## src/rtl/clk_div_pkg.sv

```systemverilog
// Shared types and defaults for the even-ratio clock divider controller.
package clk_div_pkg;

   localparam int CNT_W_DEF        = 8;
   localparam int DEFAULT_HALF_DEF = 1;

   typedef enum logic [1:0] {
      ST_IDLE  = 2'd0,
      ST_RUN   = 2'd1,
      ST_DRAIN = 2'd2
   } state_t;

endpackage

```

## src/rtl/clk_div_core.sv

```systemverilog
// Period counter and divided-clock decode; all outputs come from registers.
module clk_div_core
   import clk_div_pkg::*;
#(
   parameter int CNT_W = CNT_W_DEF
) (
   input  logic             clk,
   input  logic             resetn,
   input  logic             active,
   input  logic             load,
   input  logic             clear,
   input  logic [CNT_W-1:0] half,
   output logic             div_out,
   output logic             div_rise,
   output logic             period_end
);

   logic [CNT_W:0] cnt_q;
   logic [CNT_W:0] cnt_d;
   logic [CNT_W:0] last_cnt;

   // 2*half-1 at CNT_W+1 bits; half is never 0 while active
   assign last_cnt = {half, 1'b0} - (CNT_W+1)'(1);

   always_comb begin
      cnt_d = cnt_q;
      if (clear || load) begin
         cnt_d = '0;
      end else if (active) begin
         cnt_d = cnt_q + (CNT_W+1)'(1);
      end
   end

   always_ff @(posedge clk) begin
      if (!resetn) begin
         cnt_q <= '0;
      end else begin
         cnt_q <= cnt_d;
      end
   end

   assign div_out    = active && (cnt_q < {1'b0, half});
   assign div_rise   = active && (cnt_q == '0);
   assign period_end = active && (cnt_q == last_cnt);

endmodule

```

## src/rtl/clk_div_sched.sv

```systemverilog
// Divider FSM and cfg handshake; ratio changes only at period boundaries.
// Optional period counter enabled by CLK_DIV_SCHED_PERIOD_CNT_EN.
module clk_div_sched
   import clk_div_pkg::*;
#(
   parameter int CNT_W        = CNT_W_DEF,
   parameter int DEFAULT_HALF = DEFAULT_HALF_DEF
) (
   input  logic             clk,
   input  logic             resetn,
   input  logic             run_en,
   input  logic             cfg_valid,
   output logic             cfg_ready,
   input  logic [CNT_W-1:0] cfg_half,
   output logic             div_out,
   output logic             div_rise,
   output logic             busy,
   output logic [CNT_W-1:0] cur_half
`ifdef CLK_DIV_SCHED_PERIOD_CNT_EN
   ,
   output logic [15:0]      period_cnt
`endif
);

   state_t           state_q;
   state_t           state_d;
   logic [CNT_W-1:0] cur_half_q;
   logic [CNT_W-1:0] cur_half_d;
   logic [CNT_W-1:0] pend_half_q;
   logic [CNT_W-1:0] pend_half_d;
   logic             core_load;
   logic             core_clear;
   logic             period_end;
   logic             xfer;

   assign busy      = (state_q != ST_IDLE);
   assign cfg_ready = (state_q != ST_DRAIN);
   assign xfer      = cfg_valid && cfg_ready;
   assign cur_half  = cur_half_q;

   always_comb begin
      state_d     = state_q;
      cur_half_d  = cur_half_q;
      pend_half_d = pend_half_q;
      core_load   = 1'b0;
      core_clear  = 1'b0;
      unique case (state_q)
         ST_IDLE: begin
            core_clear = 1'b1;
            if (xfer) begin
               cur_half_d = cfg_half;
            end
            if (run_en && (cur_half_d != '0)) begin
               state_d = ST_RUN;
            end
         end
         ST_RUN: begin
            if (period_end) begin
               core_load = 1'b1;
               if (xfer) begin
                  cur_half_d = cfg_half;
                  if ((cfg_half == '0) || !run_en) begin
                     state_d = ST_IDLE;
                  end
               end else if (!run_en) begin
                  state_d = ST_IDLE;
               end
            end else if (xfer) begin
               pend_half_d = cfg_half;
               state_d     = ST_DRAIN;
            end
         end
         ST_DRAIN: begin
            if (period_end) begin
               core_load  = 1'b1;
               cur_half_d = pend_half_q;
               if ((pend_half_q == '0) || !run_en) begin
                  state_d = ST_IDLE;
               end else begin
                  state_d = ST_RUN;
               end
            end
         end
         default: begin
            state_d = ST_IDLE;
         end
      endcase
   end

   always_ff @(posedge clk) begin
      if (!resetn) begin
         state_q     <= ST_IDLE;
         cur_half_q  <= CNT_W'(DEFAULT_HALF);
         pend_half_q <= '0;
      end else begin
         state_q     <= state_d;
         cur_half_q  <= cur_half_d;
         pend_half_q <= pend_half_d;
      end
   end

   clk_div_core #(
      .CNT_W (CNT_W)
   ) u_core (
      .clk        (clk),
      .resetn     (resetn),
      .active     (busy),
      .load       (core_load),
      .clear      (core_clear),
      .half       (cur_half_q),
      .div_out    (div_out),
      .div_rise   (div_rise),
      .period_end (period_end)
   );

`ifdef CLK_DIV_SCHED_PERIOD_CNT_EN
   logic [15:0] period_cnt_q;
   logic [15:0] period_cnt_d;

   always_comb begin
      period_cnt_d = period_cnt_q;
      if ((state_q == ST_IDLE) && (state_d == ST_RUN)) begin
         period_cnt_d = '0;
      end else if (period_end && (period_cnt_q != 16'hFFFF)) begin
         period_cnt_d = period_cnt_q + 16'd1;
      end
   end

   always_ff @(posedge clk) begin
      if (!resetn) begin
         period_cnt_q <= '0;
      end else begin
         period_cnt_q <= period_cnt_d;
      end
   end

   assign period_cnt = period_cnt_q;
`endif

endmodule

```

## config.mk

```make
export PLATFORM = ihp-sg13g2
export DESIGN_NAME = clk_div_sched
export DESIGN_NICKNAME = d
export VERILOG_FILES = /design/src/rtl/clk_div_pkg.sv /design/src/rtl/clk_div_core.sv /design/src/rtl/clk_div_sched.sv
export SDC_FILE = /design/constraint.sdc
export NUM_CORES = 1
export LEC_CHECK = 0
export BUFFER_PORTS_ARGS = -buffer_cell sg13g2_buf_2
export CORE_MARGIN = 20
export CORE_UTILIZATION = 40
export CTS_CLUSTER_DIAMETER = 80
export DETAILED_ROUTE_END_ITERATION = 7
export PLACE_DENSITY = 0.66
export SLEW_MARGIN = 5
export SYNTH_ARGS = -nofsm -noshare
export SYNTH_HDL_FRONTEND = slang
export SYNTH_HIERARCHICAL = 1
export SYNTH_SLANG_ARGS = --single-unit
```

## constraint.sdc

```tcl
create_clock -name clk -period 3.9 [get_ports clk]
set_input_delay 0 -clock clk [delete_from_list [all_inputs] [get_ports clk]]
set_output_delay 0 -clock clk [all_outputs]
set_load 0.02 [all_outputs]
```

Word-level counts from Yosys, hierarchy flattened
Cells that the tools add are included.
{"block": "op_classes", "n_addsub": 2, "mul": 0, "div_mod_pow": 0, "magnitude_cmp": 1, "eq_ne": 10, "n_shift": 0, "n_mux": 17, "n_bitwise": 2, "n_reduce_logical": 21}
{"op": "2-to-1 mux 8 bit", "count": 4}
{"op": "one-hot mux 8 bit (3 select lines)", "count": 1}
{"op": "logical NOT 8 bit", "count": 2}
{"op": "2-to-1 mux 2 bit", "count": 7}
{"op": "adder 9 x 1 -> 9 bit, second input constant", "count": 1}
{"op": "equality test 9 bit", "count": 1}
{"op": "logical NOT 9 bit", "count": 1}
{"op": "< comparator 9 x 8 -> 1 bit", "count": 1}
{"op": "subtractor 9 x 1 -> 9 bit, second input constant", "count": 1}
{"op": "!= test 2 bit, second input constant", "count": 4}
{"op": "nonzero test 8 bit", "count": 1}
{"op": "!= test 3 bit, second input constant", "count": 2}
{"op": "one-hot mux 2 bit (3 select lines)", "count": 1}
{"op": "AND reduction 3 bit", "count": 2}
{"op": "logical AND 1 bit", "count": 5}
{"op": "AND reduction 5 bit", "count": 1}
{"op": "2-to-1 mux 1 bit", "count": 4}
{"op": "!= test 4 bit, second input constant", "count": 1}
{"op": "OR reduction 2 bit", "count": 2}
{"op": "logical OR 1 bit", "count": 3}
{"op": "nonzero test 3 bit", "count": 1}
{"op": "equality test 2 x 1 -> 1 bit, second input constant", "count": 1}
{"op": "equality test 2 bit, second input constant", "count": 1}
{"op": "logical NOT 2 bit", "count": 1}
{"op": "other kinds (3)", "count": 4}
{"block": "totals", "register_bits": 27, "latchBits": 0, "mem_bits_rw": 0, "mem_bits_ro": 0, "inputBits": 12, "output_inout_bits": 12, "elab_cells": 57, "memories": 0}

Longest topological paths before layout
Gate-level depths: netlist of the first run.
{"block": "logic_depth", "word_depth": 8, "depth_mapped": 10, "ltp_nobuf": 10}

Modules after synthesis
Netlist of the first run, hierarchy kept.
{"mod": "clk_div_sched", "instances": 1, "cells_per_inst": 109, "area_per_inst_um2": 1776.3, "seq_area_each_um2": 881.8}
{"mod": "clk_div_core", "instances": 1, "cells_per_inst": 102, "area_per_inst_um2": 1398.8, "seq_area_each_um2": 440.9}

Worst setup path before layout of the first run
Ideal clock, no wire load.
{"block": "synth_path", "path_kind": "register to register", "start": "register cur_half_q[2] (netlist: cur_half[2])", "end": "register cur_half_q[1] (netlist: cur_half[1])", "setup_ns": 0.130, "arrival_ns": 1.531, "required_ns": 3.770, "setup_slack_ns": 2.239, "path_stages_with_launch": 11, "n_path_buf": 1, "period_less_slack_ns": 1.661, "cell_sequence": "dfrbpq_1 nor4_2 a21oi_1 or3_1 a21o_1 a21oi_1 nand3b_1 buf_4 o21ai_1 nor2_1 nor3_1"}
{"block": "synth_via", "elab_chain_len": 5, "word_cells_on_any_way": 6, "classes_between": "add/sub: 1; eq/ne: 3; reduce/logical: 2"}
{"item": "start: declaration", "line": "clk_div_sched.sv:27", "source": "logic [CNT_W-1:0] cur_half_q;"}
{"item": "start signal: assignment", "line": "clk_div_sched.sv:93", "source": "cur_half_q <= CNT_W'(DEFAULT_HALF);"}
{"item": "start signal: assignment", "line": "clk_div_sched.sv:97", "source": "cur_half_q <= cur_half_d;"}
{"item": "subtractor 9 x 1 -> 9 bit *", "line": "clk_div_core.sv:23", "source": "assign last_cnt = {half, 1'b0} - (CNT_W+1)'(1);"}
{"item": "equality test 9 bit *", "line": "clk_div_core.sv:44", "source": "assign period_end = active && (cnt_q == last_cnt);"}
{"item": "logical AND 1 bit *", "line": "clk_div_core.sv:44"}
{"item": "named net period_end", "line": "clk_div_sched.sv:33", "source": "logic period_end;"}
{"item": "!= test 2 bit (no source line)"}
{"item": "AND reduction 3 bit (no source line) *"}
The timed path passes the listed nets; every way through them passes the cells marked *.
A chain may end at the register's enable or synchronous reset.

Worst setup path in the final report of the first run
{"block": "layout_path", "start": "register cur_half_q[0] (netlist: cur_half[0])", "end": "register pend_half_q[7]"}
{"block": "layout_via", "elab_chain_len": 5}
{"item": "subtractor 9 x 1 -> 9 bit", "line": "clk_div_core.sv:23"}
{"item": "equality test 9 bit", "line": "clk_div_core.sv:44"}
{"item": "logical AND 1 bit", "line": "clk_div_core.sv:44"}
{"item": "named net period_end", "line": "clk_div_sched.sv:33"}
{"item": "NOT 1 bit (no source line)"}
{"item": "AND reduction 3 bit (no source line)"}
{"item": "end signal: assignment", "line": "clk_div_sched.sv:98", "source": "pend_half_q <= pend_half_d;"}
{"item": "end: declaration", "line": "clk_div_sched.sv:29", "source": "logic [CNT_W-1:0] pend_half_q;"}
The timed path passes the listed nets, and every way through them passes these cells.

==> results of run 1 <==
[per-stage QoR]
| stage | setup WS (ps) | cells | utilization |
|---|---|---|---|
| 2_1_floorplan | 2239 | 236 | - |
| 3_3_place_gp | 1988 | 262 | 0.4816 |
| 3_5_place_dp | 1965 | 262 | 0.4816 |
| 4_1_cts | 1944 | 269 | 0.4943 |
| 5_1_grt | 1763 | 269 | 0.4943 |
| 6_report | 1938 | 269 | 0.4943 |
[state kept, by name, indices dropped and copies added, names as in the netlist]
signal        cells
state_q           2
u_core/cnt_q      9
pend_half_q       8
cur_half          8
[placed cells by master (no fill, tap or decap), drive strengths merged, types with 2 or more instances in the layout]
cell / instances
buf: 36
nor2: 31
dfrbpq: 27
tiehi: 27
inv: 16
o21ai: 14
nand3: 12
nor3: 12
xnor2: 11
and2: 10
mux2: 9
nor4: 9
a21oi: 7
xor2: 7
nor2b: 7
nand2b: 6
nand2: 6
and3: 5
nand4: 4
or3: 3
a22oi: 3
nand3b: 2
[kinds of logic after synthesis]
kind of cell / Yosys count / synth area share
xor gates and xnor gates: 18 / 0.08229
other: 2 / 0.004572
muxes: 9 / 0.05143
buffers and inverters: 20 / 0.04686
DFF: 27 / 0.4166
and+or+nand+nor: 109 / 0.3194
AOI/OAI and AO/OA: 26 / 0.07882
[per-layer routing]
metal	vias to the layer above	wire length, µm	share of wire
Metal5	-	0	0
Metal4	0	65	0.011
Metal3	12	2530	0.44
Metal2	685	3184	0.55
Metal1	833	-	-
[cell type report]
type	instances	area (µm²)
clock buffers	5	72.58
clock inverters	1	5.443
fillers	473	3734
inverters	15	81.65
multi-input cells	162	1689
flip-flops and latches	27	1323
tie cells	27	196.0
repair buffers	32	283.0
[path summary, 6_finish.rpt]
kind	from	end	slack (ps)	cells past startpoint
worst max-delay path	cur_half[0]	pend_half_q[7]	1940	11
worst min-delay path	cfg_half[5]	cur_half[5]	30	3
worst max register to register	cur_half[0]	pend_half_q[7]	1940	11
worst min register to register	pend_half_q[5]	cur_half[5]	330	2
[worst min-delay path, cell delays in order]
cell     delay (ps)
buf_2            70
o21ai_1          90
nor3_1           40
[report_power, final]
part / total (mW) / internal [mW] / switching [mW]
combinational: 0.0991 / 0.0447 / 0.0543
clock: 0.112 / 0.0484 / 0.0636
sequential: 0.402 / 0.389 / 0.0126
==> results by group, run 1 <==
Drt
  • Via density per instance: 5.688
  • Post-route antenna net violation count: 0
  • DR DRC count: 0
  • Detailed Route Iter0 Violations: 75
  • Post-DR wirelength/cell: 21.49 µm
  • Vias: 1530
  • Total wire length: 5780 µm
  • First drt pass iteration count: 4

Synthesis
  • Yosys top cell by area: dfrbpq_1
  • Count of mapped cells out of synthesis: 211
  • Area share of the largest cell type after synthesis: 0.4166
  • List of most frequent post-synthesis cells: 31 x nor2_1, 27 x dfrbpq_1, 15 x inv_1, 14 x o21ai_1, 12 x nand3_1
  • Synth Cell Area: 3175 µm²
  • Most instantiated flip-flop cell in the synthesis netlist: dfrbpq_1
  • Count of unique library cells instantiated by Yosys: 32
  • Yosys warning total: 4
  • Seq/Total Area, Yosys: 0.4166
  • Most frequently used cell type in the post-synthesis netlist: nor2_1
  • Average instance area after synthesis: 15.05 µm²
  • Flops & latches, synth: 27
  • Leading post-synthesis cells by cell area: dfrbpq_1 42%, nor2_1 7.1%, mux2_1 5.1%

Die
  • Die Ht: 129.1 µm
  • Count of pins on the block boundary: 24
  • Number of tap cells added at floorplan: 0
  • Chip Width: 129.1 µm
  • Effective utilization at floorplan: 0.4300
  • Area of the die: 16670 µm²
  • Row count: 22
  • Area of the core: 7385 µm²

Global route
  • GR Util Metal3: 0.08169
  • Number of global-route vias before repair: 1575
  • GRT Resource Usage Total: 0.05140
  • GRT busiest layer: Metal2
  • Metal4 demand-to-capacity share in global routing: 0
  • Number of antenna violations at the first check in global routing: 0
  • Total grt overflow: 0
  • Pin count of the biggest net entering global routing: 9
  • Wire length of the first global-routing pass: 9525 µm
  • Metal2 Use GR: 0.1295

STA
  • Final critical path time including I/O delays and setup: 1962 ps
  • Relative slew slack: 0.8716
  • Hold Worst Slack: 30.49 ps
  • Setup repair after global routing missed its margin: no
  • Period utilisation layout: 0.5031
  • Number of max-fanout violations in the final report: 0
  • Count of final setup violators: 0
  • Count of endpoints failing hold in the final timing report: 0
  • Slew at the pin closest to its max-slew limit: 322.1 ps
  • Maximum clock skew at final layout: 8.177 ps
  • Setup Total Neg Slack: 0 ps
  • Slew Limit Fails: 0
  • Highest achievable clock rate: 509.6 MHz

Setup path
  • Data required time of the worst path: 3980 ps
  • Critical path startpoint category: flop
  • Dominant delay contributor by cell family on the critical path: simple AND/OR/NAND/NOR gates
  • Kind of critical path: flop to flop
  • Critical Path AT: 2050 ps
  • Capturing element type of the critical path: flop
  • Bufs and invs on worst path: 3
  • Maximum cell stage delay along the critical path: 260 ps
  • CP Max Fanout: 8
  • Ordered list of cells on the worst path: buf_1, nor4_2, a21oi_1, or3_1, a21o_1, a21oi_1, inv_1, and3_1, buf_1, mux2_1, and2_1
  • CP max stage cell: a21oi_1

Power
  • Maximum ir drop on the vdd rail: 1.037 mV
  • Overall power consumption: 613.4 µW
  • Areal power density over the cells: 168.0 nW/µm²
  • Leakage power: 239.2 nW

CTS
  • Clock latency of the later-clocked register in the worst-skew pair: 200 ps
  • Num CTS Buffers: 5
  • Buffers inserted during post-CTS setup optimization: 0
  • Cell at the root of the clock tree: buf_4
  • Clk sinks: 27
  • TritonCTS clock tree: built
  • Clock-pin slew on the worst setup and hold paths: 60 ps
  • Post-cts gate resize count: 0
  • Maximum clock insertion buffer count: 2
  • Maximum level of the CTS H-tree: 2
  • Quantity of hold-fixing buffers added after cts: 1

Min path
  • Hold/Removal Path Class: input pin to flop

Layout
  • Final net count: 282
  • Area growth from synthesis to layout: 14.97%
  • Ant diodes: 0
  • Post-route design area: 3651 µm²
  • Layout cell share with drive strength beyond 1: 0.1227

Status
  • Run status: complete, no violations

Place
  • Post-DP HPWL: 4414 µm
  • Routability cong.: 0.4927
  • Instance area at placement: 3556 µm²
  • Count of port buffers added during placement: 23

Job
  • Number of max-cap violations: 0
(Power assumes the default switching activity.)
==> run 2: changes to the inputs <==
- clock period: 3.9 -> 1.89 ns (I/O delays scaled with it)
==> run 2 against run 1 <==
Fmax increased by 15%. Wire length increased by 0.83%. Final cell count increased by 4.5%. Clock-buffer cell count unchanged. Setup slack got worse by 1800 ps. Sequential cell count unchanged. Critical path type unchanged.
==> results by group, run 2 (synthesized netlist as in run 1, its figures left out) <==
Setup path
  • Capturing instance or port of the critical path: cur_half[0]
  • FF-to-FF path depth: 10 (-1)
  • Worst setup path startpoint: u_core/cnt_q[7]
  • Kind of critical path: flop to flop
  • Data required time of the worst path: 1960 ps (-2020 ps)
  • Capturing element type of the critical path: flop
  • Critical Path AT: 1780 ps (-270 ps)
  • Setup slack, reg-to-reg: 180 ps (-1760 ps)
  • Capturing point of the worst reg2reg path: cur_half[0]
  • Critical path startpoint category: flop
  • Reg2Reg Launch Point: u_core/cnt_q[7]
  • CP Max Fanout: 8 (unchanged)

Drt
  • Vias: 1543 (+0.85%)
  • Via density per instance: 5.491 (-3.5%)
  • Detailed Route Iter0 Violations: 39 (-48%)
  • DR DRC count: 0 (unchanged)
  • Total wire length: 5828 µm (+0.83%)
  • First drt pass iteration count: 4 (unchanged)
  • Post-DR wirelength/cell: 20.74 µm (-3.5%)
  • Post-route antenna net violation count: 0 (unchanged)

Global route
  • Wire length of the first global-routing pass: 9345 µm (-1.9%)
  • GRT Resource Usage Total: 0.05102 (-0.0003738)
  • Number of antenna violations at the first check in global routing: 0 (unchanged)
  • Total grt overflow: 0 (unchanged)
  • Number of global-route vias before repair: 1592 (+1.1%)
  • Pin count of the biggest net entering global routing: 9 (unchanged)

Layout
  • Final net count: 294 (+4.3%)
  • Top library cells by usage in the layout, fill and taps aside: 31 x nor2_1, 27 x tiehi, 26 x dfrbpq_1
  • Layout cell share with drive strength beyond 1: 0.1317 (+0.008996)
  • Fill cells: 454 (-4.0%)
  • Flip-flop count of the largest register, all copies and words added: 9 (unchanged)
  • Top reg by flops: u_core/cnt_q
  • Ant diodes: 0 (unchanged)
  • Post-route design area: 3749 µm² (+2.7%)
  • Area growth from synthesis to layout: 18.06%
  • Core occupancy in the finished layout: 0.5076 (+0.01327)
  • Most common cell after layout, fill and taps aside: nor2_1

CTS
  • Maximum level of the CTS H-tree: 2 (unchanged)
  • Clock latency of the later-clocked register in the worst-skew pair: 200 ps (about the same)
  • Cell at the root of the clock tree: buf_4
  • Clk sinks: 27 (unchanged)
  • Maximum clock insertion buffer count: 2 (unchanged)
  • TritonCTS clock tree: built
  • Num CTS Buffers: 5 (unchanged)
  • Clock-pin slew on the worst setup and hold paths: 50 ps (about the same)

STA
  • Maximum clock skew at final layout: 4.023 ps (-4.153 ps)
  • Number of max-fanout violations in the final report: 0 (unchanged)
  • Slew Limit Fails: 0 (unchanged)
  • Final WS setup: 178.5 ps (-1759 ps)
  • Final critical path time including I/O delays and setup: 1712 ps (-250.6 ps)
  • Slew at the pin closest to its max-slew limit: 289.7 ps (-32.38 ps)
  • Count of final setup violators: 0 (unchanged)
  • Hold Worst Slack: 29.38 ps (-1.109 ps)
  • Count of endpoints failing hold in the final timing report: 0 (unchanged)
  • Period utilisation layout: 0.9056 (+0.4024)
  • Highest achievable clock rate: 584.3 MHz (+15%)
  • Relative slew slack: 0.8845 (+0.01291)

Die
  • Number of tap cells added at floorplan: 0 (unchanged)
  • Chip Width: 129.1 µm (unchanged)
  • Row count: 22 (unchanged)
  • Effective utilization at floorplan: 0.4300 (unchanged)
  • Count of pins on the block boundary: 24 (unchanged)
  • Die Ht: 129.1 µm (unchanged)
  • Area of the core: 7385 µm² (unchanged)
  • Area of the die: 16670 µm² (unchanged)

Min path
  • Hold/Removal Path Class: input pin to flop

Power
  • Areal power density over the cells: 338.6 nW/µm² (+100%)
  • Leakage power: 237.7 nW (-0.63%)
  • Maximum ir drop on the vdd rail: 2.943 mV (+180%)

Job
  • Number of max-cap violations: 0 (unchanged)

Place
  • Post-Place Worst Slack: 66.95 ps (-1898 ps)
  • Routability cong.: 0.4930 (about the same)
  • Count of port buffers added during placement: 23 (unchanged)
  • Instance area at placement: 3638 µm² (+2.3%)
  • Post-DP HPWL: 4591 µm (+4.0%)

Status
  • Run status: complete, no violations
-- run 2: metal layers --
layer,vias up,wire length (µm),part of all wire,GRT usage
Metal2,662,3206,0.55,0.1287
Metal4,0,101,0.017,0
Metal3,24,2519,0.43,0.08103
Metal1,857,-,-,-
Metal5,-,0,0,0
-- run 2: timing repair --
item | CTS | global route
hold buffers | 1 | 0
resized for setup | 0 | 3
endpoints found under the hold margin | 1 | 0
setup endpoints to repair | 0 | 24
setup buffers | 0 | 1
-- run 2: how the worst min path moves through the flow --
stage                startpoint         endpoint  slack (ps)  cells past startpoint
floorplan           cfg_half[5]      cur_half[5]         150                      2
global placement         resetn  u_core/cnt_q[0]         190                      3
detailed placement       resetn  u_core/cnt_q[0]         190                      3
CTS                 cfg_half[1]      cur_half[1]          20                      3
global route        cfg_half[1]      cur_half[1]          20                      3
finish              cfg_half[1]      cur_half[1]          30                      3
-- run 2: final cells by class --
type	instances	area [µm²]	area share
clock buffer	5	72.58	0.01936
clock inverter	1	5.443	0.001452
inverter	15	81.65	0.02178
multi-input combinational	162	1695	0.4521
sequential	27	1325	0.3533
tie	27	196.0	0.05227
timing repair buffer	44	373.8	0.09971
-- run 2: metrics by stage --
| stage | power, mW | TNS (ps) | cells |
|---|---|---|---|
| floorplan | 0.9775 | 0 | 236 |
| global placement | 1.050 | 0 | 273 |
| detailed placement | 1.052 | 0 | 273 |
| CTS | 1.277 | 0 | 280 |
| global route | 1.328 | -7.210 | 281 |
| finish | 1.269 | 0 | 281 |
-- run 2: worst max-delay path, stage by stage (launching register included) --
cell      delay (ps)
dfrbpq_1         230
inv_1            120
o21ai_1          150
nand4_1          150
or4_1            240
a21oi_2          130
nand3b_1         130
buf_1            100
buf_1            130
nand3_1           70
nand4_1          120
-- run 2: power breakdown --
group | switching [mW] | internal [mW] | total (mW)
Combinational | 0.120 | 0.0969 | 0.217
Sequential | 0.0212 | 0.805 | 0.826
Clock | 0.127 | 0.0997 | 0.227
Total | 0.268 | 1.00 | 1.27
